<file path="src/rtl/gray_writer_pkg.sv">
// Shared types and constants for the grayscale frame writer.
package gray_writer_pkg;

    typedef enum logic [1:0] {
        S_IDLE     = 2'd0,
        S_WRITE    = 2'd1,
        S_DRAIN    = 2'd2,
        S_WAIT_ACK = 2'd3
    } state_e;

    // BT.601-style luma weights scaled by 256; they sum to exactly 256.
    localparam int unsigned COEF_R     = 77;
    localparam int unsigned COEF_G     = 150;
    localparam int unsigned COEF_B     = 29;
    localparam int unsigned GRAY_SHIFT = 8;
    localparam int unsigned PROD_WIDTH = 16;

endpackage

</file>
<file path="src/rtl/rgb_to_gray.sv">
// Two-stage RGB888 to 8-bit luma pipeline with a valid/address sideband.
module rgb_to_gray
    import gray_writer_pkg::*;
#(
    parameter int unsigned DATA_WIDTH = 8,
    parameter int unsigned ADDR_WIDTH = 17
) (
    input  logic                    clk,
    input  logic                    reset,
    input  logic                    in_valid,
    input  logic [ADDR_WIDTH-1:0]   in_addr,
    input  logic [3*DATA_WIDTH-1:0] in_rgb,
    output logic                    out_valid,
    output logic [ADDR_WIDTH-1:0]   out_addr,
    output logic [DATA_WIDTH-1:0]   out_gray
);

    logic [PROD_WIDTH-1:0] prod_r_q, prod_g_q, prod_b_q;
    logic [PROD_WIDTH-1:0] sum_c;
    logic [ADDR_WIDTH-1:0] addr1_q;
    logic                  valid1_q;

    assign sum_c = prod_r_q + prod_g_q + prod_b_q;

    // Stage 1: weighted channel products.
    always_ff @(posedge clk or negedge reset) begin
        if (!reset) begin
            valid1_q <= 1'b0;
            addr1_q  <= '0;
            prod_r_q <= '0;
            prod_g_q <= '0;
            prod_b_q <= '0;
        end else begin
            valid1_q <= in_valid;
            if (in_valid) begin
                addr1_q  <= in_addr;
                prod_r_q <= PROD_WIDTH'(COEF_R) * PROD_WIDTH'(in_rgb[3*DATA_WIDTH-1 -: DATA_WIDTH]);
                prod_g_q <= PROD_WIDTH'(COEF_G) * PROD_WIDTH'(in_rgb[2*DATA_WIDTH-1 -: DATA_WIDTH]);
                prod_b_q <= PROD_WIDTH'(COEF_B) * PROD_WIDTH'(in_rgb[DATA_WIDTH-1 -: DATA_WIDTH]);
            end
        end
    end

    // Stage 2: sum and rescale; weights sum to 256 so the result never exceeds 255.
    always_ff @(posedge clk or negedge reset) begin
        if (!reset) begin
            out_valid <= 1'b0;
            out_addr  <= '0;
            out_gray  <= '0;
        end else begin
            out_valid <= valid1_q;
            if (valid1_q) begin
                out_addr <= addr1_q;
                out_gray <= DATA_WIDTH'(sum_c >> GRAY_SHIFT);
            end
        end
    end

endmodule

</file>
<file path="src/rtl/gray_frame_writer.sv">
// Converts streamed RGB pixels to gray, writes them into a double-buffered
// frame BRAM and publishes completed frames to the consumer with bank swapping.
module gray_frame_writer
    import gray_writer_pkg::*;
#(
    parameter int unsigned DATA_WIDTH      = 8,
    parameter int unsigned IMG_WIDTH       = 176,
    parameter int unsigned IMG_HEIGHT      = 240,
    parameter int unsigned TOTAL_PIXELS    = IMG_WIDTH * IMG_HEIGHT,
    parameter int unsigned PIXEL_CNT_WIDTH = $clog2(TOTAL_PIXELS),
    parameter int unsigned ADDR_WIDTH      = $clog2(2 * TOTAL_PIXELS)
) (
    input  logic                       clk,
    input  logic                       reset,
    input  logic [3*DATA_WIDTH-1:0]    rgb_data,
    input  logic                       pixel_done,
    input  logic [PIXEL_CNT_WIDTH-1:0] pixel_cnt,
    input  logic                       frame_done,
    output logic                       wr_en,
    output logic [ADDR_WIDTH-1:0]      wr_addr,
    output logic [DATA_WIDTH-1:0]      wr_data,
    output logic                       frame_valid,
    output logic                       rd_bank,
    input  logic                       frame_ack,
    output logic                       seq_err,
    output logic                       ovf_err,
    output logic                       busy
);

    localparam logic [PIXEL_CNT_WIDTH-1:0] LAST_IDX   = PIXEL_CNT_WIDTH'(TOTAL_PIXELS - 1);
    localparam logic [ADDR_WIDTH-1:0]      BANK1_BASE = ADDR_WIDTH'(TOTAL_PIXELS);

    state_e                     state_q;
    logic [PIXEL_CNT_WIDTH-1:0] expected_q;
    logic                       rd_bank_q, frame_valid_q, seq_err_q, ovf_err_q, busy_q;

    logic                       accept_c, drain_done_c;
    logic [ADDR_WIDTH-1:0]      bank_base_c, pix_addr_c, last_addr_c;

    // Writes always target the bank the consumer is not reading.
    assign bank_base_c  = rd_bank_q ? '0 : BANK1_BASE;
    assign pix_addr_c   = bank_base_c + ADDR_WIDTH'(pixel_cnt);
    assign last_addr_c  = bank_base_c + ADDR_WIDTH'(LAST_IDX);
    assign accept_c     = pixel_done &&
                          (((state_q == S_IDLE)  && (pixel_cnt == '0)) ||
                           ((state_q == S_WRITE) && (pixel_cnt == expected_q)));
    assign drain_done_c = (state_q == S_DRAIN) && wr_en && (wr_addr == last_addr_c);

    rgb_to_gray #(
        .DATA_WIDTH (DATA_WIDTH),
        .ADDR_WIDTH (ADDR_WIDTH)
    ) u_rgb_to_gray (
        .clk       (clk),
        .reset     (reset),
        .in_valid  (accept_c),
        .in_addr   (pix_addr_c),
        .in_rgb    (rgb_data),
        .out_valid (wr_en),
        .out_addr  (wr_addr),
        .out_gray  (wr_data)
    );

    always_ff @(posedge clk or negedge reset) begin
        if (!reset) begin
            state_q       <= S_IDLE;
            expected_q    <= '0;
            rd_bank_q     <= 1'b0;
            frame_valid_q <= 1'b0;
            seq_err_q     <= 1'b0;
            ovf_err_q     <= 1'b0;
            busy_q        <= 1'b0;
        end else begin
            // An ack releases the read bank; a swap later in this block overrides it.
            if (frame_ack) frame_valid_q <= 1'b0;
            unique case (state_q)
                S_IDLE: begin
                    if (pixel_done) begin
                        if (pixel_cnt == '0) begin
                            expected_q <= PIXEL_CNT_WIDTH'(1);
                            state_q    <= S_WRITE;
                            busy_q     <= 1'b1;
                        end else begin
                            seq_err_q  <= 1'b1;
                        end
                    end
                end
                S_WRITE: begin
                    if (accept_c && (pixel_cnt == LAST_IDX)) begin
                        expected_q <= '0;
                        state_q    <= S_DRAIN;
                    end else if (frame_done || (pixel_done && !accept_c)) begin
                        seq_err_q  <= 1'b1;
                        expected_q <= '0;
                        state_q    <= S_IDLE;
                        busy_q     <= 1'b0;
                    end else if (accept_c) begin
                        expected_q <= expected_q + PIXEL_CNT_WIDTH'(1);
                    end
                end
                S_DRAIN: begin
                    if (pixel_done) ovf_err_q <= 1'b1;
                    if (drain_done_c) begin
                        if (!frame_valid_q || frame_ack) begin
                            rd_bank_q     <= ~rd_bank_q;
                            frame_valid_q <= 1'b1;
                            state_q       <= S_IDLE;
                            busy_q        <= 1'b0;
                        end else begin
                            state_q       <= S_WAIT_ACK;
                        end
                    end
                end
                S_WAIT_ACK: begin
                    if (pixel_done) ovf_err_q <= 1'b1;
                    if (frame_ack) begin
                        rd_bank_q     <= ~rd_bank_q;
                        frame_valid_q <= 1'b1;
                        state_q       <= S_IDLE;
                        busy_q        <= 1'b0;
                    end
                end
                default: begin
                    state_q <= S_IDLE;
                    busy_q  <= 1'b0;
                end
            endcase
        end
    end

    assign frame_valid = frame_valid_q;
    assign rd_bank     = rd_bank_q;
    assign seq_err     = seq_err_q;
    assign ovf_err     = ovf_err_q;
    assign busy        = busy_q;

endmodule

</file>
<file path="config.mk">
export PLATFORM = asap7
export DESIGN_NAME = gray_frame_writer
export DESIGN_NICKNAME = d
export VERILOG_FILES = /design/src/rtl/gray_writer_pkg.sv /design/src/rtl/rgb_to_gray.sv /design/src/rtl/gray_frame_writer.sv
export SDC_FILE = /design/constraint.sdc
export NUM_CORES = 1
export LEC_CHECK = 0
export ABC_AREA = 1
export BUFFER_PORTS_ARGS = -buffer_cell BUFx2_ASAP7_75t_R
export CORE_ASPECT_RATIO = 0.75
export CORE_MARGIN = 1
export CORE_UTILIZATION = 60
export CORNER = TC
export DETAILED_ROUTE_END_ITERATION = 8
export PLACE_DENSITY = 0.85
export SYNTH_ARGS = -nofsm -noshare
export SYNTH_HDL_FRONTEND = slang
export SYNTH_SLANG_ARGS = --single-unit
</file>
<file path="constraint.sdc">
# times in ps, capacitances in fF
create_clock -name clk -period 600 [get_ports clk]
set_input_delay 30 -clock clk [delete_from_list [all_inputs] [get_ports clk]]
set_output_delay 30 -clock clk [all_outputs]
set_load 3 [all_outputs]
</file>
==> results of run 1 <==
-- stage by stage --
stage	util	instances	setup WS, ps
5_1_grt	0.681	1455	94.8
2_1_floorplan	-	1270	92.5
4_1_cts	0.680	1453	120
6_report	0.681	1455	119
3_5_place_dp	0.660	1412	41.7
3_3_place_gp	0.660	1412	55.3
-- cells in the final DEF (no fill, tap or decap), types with 15 or more instances in the layout --
cell | synthesis | routed
INVx1 | 191 | 191
NOR2x1 | 133 | 133
DFFASRHQNx1 | 110 | 110
TIEHIx1 | 1 | 110
AO21x1 | 103 | 103
BUFx2 | 24 | 101
NAND2x1 | 94 | 94
XOR2x2 | 77 | 77
AOI21x1 | 57 | 57
OAI21x1 | 55 | 55
AND2x2 | 49 | 49
FAx1 | 40 | 40
AND3x1 | 30 | 30
OA21x2 | 29 | 29
XNOR2x2 | 29 | 29
NAND3x1 | 15 | 15
-- state kept, by name, indices dropped and copies added, names as in the netlist --
name / cells
u_rgb_to_gray.out_valid: 1
u_rgb_to_gray.out_gray: 8
rd_bank: 1
u_rgb_to_gray.out_addr: 17
u_rgb_to_gray.valid1_q: 1
u_rgb_to_gray.prod_r_q: 15
u_rgb_to_gray.prod_g_q: 15
u_rgb_to_gray.prod_b_q: 13
u_rgb_to_gray.addr1_q: 17
frame_valid: 1
busy: 1
ovf_err: 1
seq_err: 1
expected_q: 16
state_q: 2
-- worst paths after layout --
check / endpoint / cells after the start / startpoint / slack [ps]
worst max-delay path: u_rgb_to_gray.prod_g_q[15]$_DFFE_PN0P_ / 15 / rgb_data[11] / 119
worst min-delay path: u_rgb_to_gray.out_addr[2]$_DFFE_PN0P_ / 2 / reset / -1
worst max register to register: u_rgb_to_gray.prod_b_q[12]$_DFFE_PN0P_ / 10 / state_q[1]$_DFFE_PN0P_ / 165
worst min register to register: u_rgb_to_gray.out_gray[5]$_DFFE_PN0P_ / 1 / u_rgb_to_gray.out_gray[5]$_DFFE_PN0P_ / 55
max in group asynchronous: u_rgb_to_gray.prod_b_q[3]$_DFFE_PN0P_ / 3 / reset / 450
min in group clk: u_rgb_to_gray.prod_r_q[13]$_DFFE_PN0P_ / 4 / rgb_data[23] / 2
-- per-layer routing --
| layer | global-route usage | wire [microns] | vias to the layer above |
|---|---|---|---|
| M1 | - | - | 3860 |
| M2 | 0.280 | 1050 | 5613 |
| M3 | 0.195 | 1230 | 706 |
| M4 | 0.0238 | 336 | 46 |
| M5 | 0.0166 | 49 | 0 |
| M6 | 0 | 0 | 0 |
| M7 | 0 | 0 | - |
-- area by class of cell --
cell class | count | area [sq um]
tap | 98 | 2.86
clock buffer | 9 | 0.919
timing repair buffer | 107 | 7.89
fill | 1195 | 76.1
tie | 110 | 4.81
multi-input combinational | 811 | 93.1
sequential | 110 | 41.7
clock inverter | 7 | 2.19
inverter | 203 | 9.07
-- logic make-up after synthesis --
logic type	Yosys count
DFF	110
adders and majority gates	46
AOI/OAI and AO/OA	271
xor gates and xnor gates	114
and+or+nand+nor	380
other	1
buffers and inverters	239
-- critical path: stages --
cell and delay [ps]:
BUFx2 26, INVx1 39, FAx1 124, INVx1 49, NOR2x1 29, FAx1 28
INVx1 19, XOR2x2 43, INVx1 18, NOR3x1 28, NAND2x1 20, OAI21x1 23
INVx2 12, OR3x1 30, AOI21x1 12
-- power by group through the flow --
stage | combinational (uW) | sequential [uW] | clock [uW]
final | 265 | 153 | 131
after global routing | 278 | 153 | 138
after CTS | 265 | 153 | 132
after detailed placement | 262 | 159 | 0
after global placement | 258 | 159 | 0
after floorplan | 233 | 159 | 0
-- what timing repair did --
action,in CTS,in global routing
hold buffers,25,2
endpoints found under the hold margin,49,2
setup buffers,0,0
==> flow_metrics.py, run 1 <==
metrics = {
    "yosys": {
        "synth_top_area_share": 0.284,
        "ys_seq_elements": 110,
        "synth.cell_area_sq_um": 147,
        "synth_compound_area_frac": 0.196,
        "synth_comb_area_leader": "simple AND/OR/NAND/NOR gates",
        "yosys.area.top_type": "DFFASRHQNx1",
        "synth_cells": 1161,
        "synth_simple_gate_area_frac": 0.251,
        "synth-main-ff-cell": "DFFASRHQNx1",
        "synthTopCellsByArea": "DFFASRHQNx1 28%, XOR2x2 8.4%, NOR2x1 7.9%",
        "yosys.cell_count.top_type": "INVx1",
        "synthAdderAreaFrac": 0.0609,
        "synth_xor_area_frac": 0.125,
        "ys_seq_area_frac": 0.284,
        "synth_top_cells_by_count": "191 x INVx1, 133 x NOR2x1, 110 x DFFASRHQNx1, 103 x AO21x1, 94 x NAND2x1",
        "yosys_warnings": 1,
        "synth_cell_types": 44,
        "async_flop_share": 1.00,
        "syn_area_per_cell_sq_um": 0.127,
    },
    "timing": {
        "worst_slew_pin_slew_ps": 238,
        "maxSlewHeadroom": 0.257,
        "finalCritPeriodShare": 0.802,
        "setup_viol_count_final": 0,
        "fmax_mhz": 2080,
        "fin_tns_setup_ps": 0,
        "grt_setup_unrepaired": "no",
        "skew_ps": 7.80,
        "maxSlewViolCount": 0,
        "hold_viol_final": 2,
        "whs_ps": -1.06,
        "min_period_ps": 481,
    },
    "power": {
        "switchingPower_uw": 245,
        "internal-power_uw": 304,
        "combPwrFrac": 0.482,
        "finalPower_uw": 549,
        "p_leak_uw": 0.126,
        "clkPwrFrac": 0.239,
        "max-vdd-ir-drop_uv": 1680,
        "p_per_area_mw_per_mm2": 3380,
        "seq_power_share": 0.279,
        "swShare": 0.446,
    },
    "die": {
        "die_w_microns": 20.1,
        "io_pins": 76,
        "start_util": 0.616,
        "rows": 49,
        "dieArea_sq_um": 312,
        "die_y_microns": 15.6,
        "core_area_sq_um": 239,
    },
    "global_route": {
        "grt_pass1_vias": 9228,
        "grtUsageTotal": 0.105,
        "grt_pass1_wl_mm": 4.41,
        "grt_max_degree": 74,
        "overflow": 0,
    },
    "route": {
        "ant_nets": 0,
        "dr_total_vias": 10200,
        "drc": 0,
        "drt_iter0_markers": 271,
        "via_per_inst": 7.03,
        "wl_per_cell_microns": 1.83,
        "dr.pass1.iters": 4,
        "routed_wirelength_mm": 2.66,
    },
    "setup_path": {
        "crit_type": "in -> reg",
        "required_ps": 653,
        "critPathMaxFanout": 7,
        "critPathArrivalTime_ps": 535,
        "start_kind": "input pin",
        "endpoint_kind": "register",
    },
    "run_status": {
        "violations": "hold timing",
        "status": "complete, but fails checks",
    },
    "clock_network": {
        "h-tree-depth": 3,
        "cts_root_buf": "BUFx4",
        "numCtsBuffers": 9,
        "cts_resized": 0,
        "cts_tree": "done",
        "insertion_delay_ps": 74,
        "clockBufferDepth": 2,
        "cts.sinks": 110,
        "clk_pin_slew_worst_paths_ps": 42,
    },
    "placement": {
        "port_buffers": 75,
        "dp_hpwl_mm": 2.19,
        "gp_congestion": 0.599,
        "placed_area_sq_um": 157,
    },
    "worst_hold_path": {
        "hp-class": "in -> async",
    },
    "cells_and_area": {
        "insertedDiodeCount": 0,
        "syn_to_final_growth_pct": 10.5,
        "finalInstanceArea_sq_um": 163,
        "fin_nets": 1437,
        "drive_above_1_share": 0.258,
    },
    "job": {
        "drv_cap": 0,
    },
}
No activity file was read; power rests on OpenSTA's default activity.
==> run 2, diff against run 1 <==
ABC_AREA = 0   (was 1)
CORE_UTILIZATION = 56   (was 60)
PLACE_DENSITY = 0.84   (was 0.85)
clock period = 392 ps   (was 600 ps; I/O delays follow)
==> run 2 against run 1 <==
Net effect:
- the run ends with setup timing unresolved
- register-to-register slack got worse by 200 ps
- critical endpoint is now u_rgb_to_gray.out_gray[5]$_DFFE_PN0P_
- hold slack improved by 4.3 ps
- count of clock-buffer cells in the layout unchanged
- global-route usage rose by 0.68 points
- final cell count increased by 3.2%
==> flow_metrics.py, run 2 <==
metrics = {
    "yosys": {
        "synth_cell_types": 38,
        "synth_cells": 1030,
        "synth.cell_area_sq_um": 137,
        "ys_seq_elements": 110,
        "yosys.area.top_type": "DFFASRHQNx1",
        "synthTopCellsByArea": "DFFASRHQNx1 30%, XNOR2x2 9.6%, FAx1 6.0%",
        "synth-main-ff-cell": "DFFASRHQNx1",
        "synth_top_cells_by_count": "131 x INVx1, 110 x DFFASRHQNx1, 84 x AO21x1, 82 x XNOR2x2, 77 x NAND2x1",
        "yosys_warnings": 1,
        "async_flop_share": 1.00,
        "ys_seq_area_frac": 0.305,
        "synth_top_area_share": 0.305,
        "yosys.cell_count.top_type": "INVx1",
        "syn_area_per_cell_sq_um": 0.133,
    },
    "timing": {
        "maxSlewHeadroom": 0.201,
        "fmax_mhz": 2340,
        "hold_viol_final": 0,
        "grt_setup_unrepaired": "yes",
        "fin_tns_setup_ps": -130,
        "skew_ps": 7.65,
        "setup_viol_count_final": 7,
        "maxSlewViolCount": 0,
        "whs_ps": 3.28,
        "min_period_ps": 427,
        "finalCritPeriodShare": 1.09,
        "worst_slew_pin_slew_ps": 256,
        "setup_slack_ps": -34.7,
    },
    "worst_hold_path": {
        "hp-class": "in -> reg",
    },
    "die": {
        "start_util": 0.575,
        "dieArea_sq_um": 311,
        "core_area_sq_um": 238,
        "io_pins": 76,
        "rows": 49,
        "die_w_microns": 20.0,
        "die_y_microns": 15.5,
    },
    "setup_path": {
        "critPathArrivalTime_ps": 483,
        "endpoint_kind": "register",
        "crit_type": "reg -> reg",
        "start_kind": "register",
        "required_ps": 448,
        "critPathMaxFanout": 3,
    },
    "clock_network": {
        "numCtsBuffers": 9,
        "clk_pin_slew_worst_paths_ps": 39,
        "cts_root_buf": "BUFx4",
        "cts_tree": "done",
        "clockBufferDepth": 2,
        "insertion_delay_ps": 73,
        "cts.sinks": 110,
        "h-tree-depth": 3,
    },
    "global_route": {
        "grtUsageTotal": 0.112,
        "grt_pass1_wl_mm": 4.62,
        "overflow": 0,
        "grt_max_degree": 56,
        "grt_pass1_vias": 9473,
    },
    "cells_and_area": {
        "syn_to_final_growth_pct": 24.0,
        "finalInstanceArea_sq_um": 170,
        "drive_above_1_share": 0.465,
        "final_cell_mix": "181 x BUFx3, 110 x DFFASRHQNx1, 110 x TIEHIx1",
        "fin_nets": 1484,
        "nFillCells": 1072,
        "reg_top3": "u_rgb_to_gray.addr1_q: 17 flops, u_rgb_to_gray.out_addr: 17 flops, expected_q: 16 flops",
        "layout_commonest_cell": "BUFx3",
        "insertedDiodeCount": 0,
    },
    "power": {
        "internal-power_uw": 639,
        "seq_power_share": 0.229,
        "clkPwrFrac": 0.182,
        "combPwrFrac": 0.589,
        "swShare": 0.419,
        "p_per_area_mw_per_mm2": 6490,
        "p_leak_uw": 0.145,
        "finalPower_uw": 1100,
        "max-vdd-ir-drop_uv": 4070,
        "switchingPower_uw": 462,
    },
    "route": {
        "dr_total_vias": 10600,
        "wl_m3_mm": 1.36,
        "m2_length_mm": 1.03,
        "via_per_inst": 7.08,
        "routed_wirelength_mm": 2.90,
        "drt_iter0_markers": 331,
        "ant_nets": 0,
        "wl_per_cell_microns": 1.93,
        "wl_m4_microns": 431,
        "drc": 0,
        "dr.pass1.iters": 4,
    },
    "job": {
        "drv_cap": 0,
    },
    "placement": {
        "dp_hpwl_mm": 2.28,
        "port_buffers": 75,
        "gp_congestion": 0.602,
        "placed_area_sq_um": 163,
    },
    "run_status": {
        "violations": "setup timing",
        "status": "complete, but fails checks",
    },
}
[run 2: cell types whose count changed after synthesis, moves of 19 or more]
cell	delta
XOR2x2	-29
XNOR2x2	+53
AND3x1	+24
INVx1	-60
BUFx2	+20
OAI21x1	-43
AOI21x1	-43
OA21x2	+33
AO21x1	-19
NOR2x1	-86
[run 2: worst max-delay path, cell delays in order, from the launching register on]
cell         delay [ps]
DFFASRHQNx1          79
FAx1                 83
XOR2x2               42
OR5x1                51
BUFx3                23
AO32x1               30
AO21x2               31
AO31x2               21
XNOR2x2              28
OA21x2               20
[run 2: through the flow]
step	worst slack, ps	utilization	instances
final	-34.7	0.713	1502
after global routing	-44.9	0.713	1502
after CTS	-30.7	0.707	1487
after detailed placement	-70.8	0.684	1436
after global placement	-61.2	0.684	1436
after floorplan	-94.5	-	1139
[run 2: cell families after synthesis]
family / after synthesis / share of synthesized area
simple gates: 328 / 0.219
buf+inv: 177 / 0.0675
fa+ha+maj: 64 / 0.0827
xor+xnor: 130 / 0.152
flops: 110 / 0.305
compound gates: 220 / 0.173
other cells: 1 / 0.000320
[run 2: final cells by class]
type,instances,area [sq um],share of cell area
multi-input combinational,743,86.1,0.508
sequential,110,41.7,0.246
timing repair buffer,294,24.5,0.145
inverter,131,6.88,0.0406
tie,110,4.81,0.0284
tap,98,2.86,0.0169
clock inverter,7,1.78,0.0105
clock buffer,9,0.919,0.00542
[run 2: final timing paths]
kind	end	from	slack, ps	cells past startpoint
max	u_rgb_to_gray.out_gray[5]$_DFFE_PN0P_	u_rgb_to_gray.prod_g_q[3]$_DFFE_PN0P_	-35	9
min	u_rgb_to_gray.addr1_q[5]$_DFFE_PN0P_	pixel_cnt[5]	3	4
max reg2reg	u_rgb_to_gray.out_gray[5]$_DFFE_PN0P_	u_rgb_to_gray.prod_g_q[3]$_DFFE_PN0P_	-35	9
min reg2reg	u_rgb_to_gray.out_gray[3]$_DFFE_PN0P_	u_rgb_to_gray.out_gray[3]$_DFFE_PN0P_	57	1
max in group asynchronous	u_rgb_to_gray.out_gray[1]$_DFFE_PN0P_	reset	270	5
min in group asynchronous	u_rgb_to_gray.prod_g_q[15]$_DFFE_PN0P_	reset	15	5
[run 2: routing by layer]
layer / global-route usage / share of wire
M6: 0 / 0
M4: 0.0255 / 0.15
M7: 0 / 0
M3: 0.212 / 0.47
M5: 0.0212 / 0.024
M2: 0.289 / 0.36
[run 2: power by group through the flow]
stage	Sequential [uW]	Combinational, uW	Clock, uW
global placement	262	609	0
global route	253	671	209
detailed placement	262	619	0
finish	252	648	200
CTS	254	624	200
floorplan	260	478	0
[run 2: what timing repair did]
| action | in CTS | in global routing |
|---|---|---|
| hold buffers | 28 | 5 |
| cloned | 0 | 1 |
| setup buffers | 7 | 9 |
| pin swaps | 10 | 13 |
| endpoints found under the hold margin | 72 | 5 |
| setup endpoints to repair | 6 | 20 |
| gates resized for setup | 5 | 5 |
==> run 3, diff against run 2 <==
CORE_MARGIN = default   (was 1)
GPL_TIMING_DRIVEN = 0   (was default)
==> run 3 against run 2 <==
Net effect:
- the run still ends with setup timing unresolved
- sequential power is essentially flat
- combinational power decreased by 4.6%
- highest routed layer unchanged
- core utilization down 1.5 points
- register-to-register slack worse by 5 ps
- flip-flop and latch count stayed put
- sequential share of layout area up 0.52 points
- critical endpoint is now u_rgb_to_gray.out_gray[7]$_DFFE_PN0P_
- via count down 2.6%
- design area is 2.1% lower
- total power decreased by 3.3%
- largest power group unchanged
- hold slack got worse by 2.5 ps
- die area unchanged
- clock power barely moved
==> flow_metrics.py, run 3 (synthesis gave the netlist of run 2 again) <==
metrics = {
    "timing": {
        "hold_viol_final": 0,
        "fin_tns_setup_ps": -163,
        "maxSlewViolCount": 0,
        "maxSlewHeadroom": 0.376,
        "grt_setup_unrepaired": "yes",
        "skew_ps": 7.27,
        "fmax_mhz": 2320,
        "min_period_ps": 432,
        "setup_slack_ps": -39.6,
        "setup_viol_count_final": 7,
        "worst_slew_pin_slew_ps": 200,
        "finalCritPeriodShare": 1.10,
    },
    "cells_and_area": {
        "layout_commonest_cell": "BUFx2",
        "fin_nets": 1414,
        "nFillCells": 1156,
        "syn_to_final_growth_pct": 21.4,
        "final_cells": 1432,
        "drive_above_1_share": 0.438,
        "finalInstanceArea_sq_um": 166,
        "reg_top3": "u_rgb_to_gray.addr1_q: 17 flops, u_rgb_to_gray.out_addr: 17 flops, expected_q: 16 flops",
        "insertedDiodeCount": 0,
        "register_area_sq_um": 41.7,
        "multi_input_area_sq_um": 86.1,
        "final_cell_mix": "120 x BUFx2, 110 x DFFASRHQNx1, 110 x TIEHIx1",
    },
    "setup_path": {
        "startpoint": "u_rgb_to_gray.prod_g_q[4]$_DFFE_PN0P_",
        "required_ps": 447,
        "reg2reg_from": "u_rgb_to_gray.prod_g_q[4]$_DFFE_PN0P_",
        "critPathArrivalTime_ps": 486,
        "crit_type": "reg -> reg",
        "start_kind": "register",
        "endpoint_kind": "register",
        "critPathMaxFanout": 3,
    },
    "die": {
        "core_area_sq_um": 238,
        "start_util": 0.575,
        "io_pins": 76,
        "die_w_microns": 20.0,
        "die_y_microns": 15.5,
        "rows": 49,
        "dieArea_sq_um": 311,
    },
    "global_route": {
        "grt_max_degree": 43,
        "grt_pass1_vias": 9223,
        "grtUsageTotal": 0.110,
        "overflow": 0,
        "grt_pass1_wl_mm": 4.52,
    },
    "placement": {
        "dp_hpwl_mm": 2.18,
        "post-place-cells": 1298,
        "gp_congestion": 0.608,
        "placed_area_sq_um": 152,
        "port_buffers": 59,
        "dp_slack_ps": -163,
    },
    "job": {
        "drv_cap": 0,
    },
    "power": {
        "max-vdd-ir-drop_uv": 2580,
        "p_leak_uw": 0.140,
        "finalPower_uw": 1060,
        "p_per_area_mw_per_mm2": 6410,
    },
    "clock_network": {
        "insertion_delay_ps": 72,
        "cts.sinks": 110,
        "numCtsBuffers": 9,
        "cts_root_buf": "BUFx4",
        "cts_tree": "done",
        "clockBufferDepth": 2,
        "h-tree-depth": 3,
        "clk_pin_slew_worst_paths_ps": 38,
    },
    "route": {
        "dr_total_vias": 10400,
        "wl_per_cell_microns": 1.99,
        "wl_m4_microns": 399,
        "ant_nets": 0,
        "wl_m3_mm": 1.38,
        "m2_length_mm": 1.02,
        "drt_iter0_markers": 211,
        "dr.pass1.iters": 4,
        "drc": 0,
        "via_per_inst": 7.23,
        "routed_wirelength_mm": 2.86,
    },
    "run_status": {
        "status": "complete, but fails checks",
        "violations": "setup timing",
    },
    "worst_hold_path": {
        "hp-class": "in -> reg",
        "worstHoldStart": "pixel_cnt[11]",
    },
}
==> run 3: final timing paths <==
kind	to	slack, ps	cells after the start
max in group asynchronous	u_rgb_to_gray.prod_b_q[5]$_DFFE_PN0P_	300	5
hold reg to reg	u_rgb_to_gray.prod_g_q[11]$_DFFE_PN0P_	57	1
setup / recovery	u_rgb_to_gray.out_gray[7]$_DFFE_PN0P_	-40	11
min in group asynchronous	expected_q[0]$_DFFE_PN0P_	19	6
hold / removal	u_rgb_to_gray.addr1_q[11]$_DFFE_PN0P_	0.8	5
setup reg to reg	u_rgb_to_gray.out_gray[7]$_DFFE_PN0P_	-40	11
==> run 3: repair_timing <==
action                                  CTS  global route
setup buffers                            45            31
hold buffers                             42             3
pin swaps                                37            33
resized for setup                        33            30
endpoints found under the setup margin   64            30
endpoints found under the hold margin    66             3
==> run 3: report_power, final <==
part | switching [uW] | internal [uW]
registers | 9.03 | 240
clock network | 138 | 59.2
logic | 302 | 316
==> run 3: area by class of cell <==
class / count / share of cell area
plain buffers: 43 / 0.0314
clock buffers: 9 / 0.00553
tie cells: 110 / 0.0290
inverters: 131 / 0.0422
repair buffers: 182 / 0.0942
well taps: 98 / 0.0172
flip-flops and latches: 110 / 0.251
multi-input cells: 742 / 0.519
clock inverters: 7 / 0.0108
==> run 3: stage by stage <==
stage	utilization	hold WS [ps]
5_1_grt	0.698	0.652
3_5_place_dp	0.638	42.8
4_1_cts	0.682	0.470
2_1_floorplan	-	-1.56
3_3_place_gp	0.635	47.2
6_report	0.698	0.801
==> run 3: critical path, cell delays in order, from the launching register on <==
cell and delay (ps):
DFFASRHQNx1 61, INVx1 19, FAx1 75, INVx1 25
NAND2x1 13, MAJx2 32, AO221x1 36, OA211x2 44
AO211x2 25, OA211x2 37, XNOR2x2 29, AO21x1 18
==> run 3: metal layers <==
metal  up-vias  global-route usage  share of wire
M7           -                   0              0
M6           0                   0              0
M5           0              0.0197          0.021
M4          66              0.0211           0.14
M3         814               0.213           0.48
M2        5668               0.281           0.36
M1        3811                   -              -
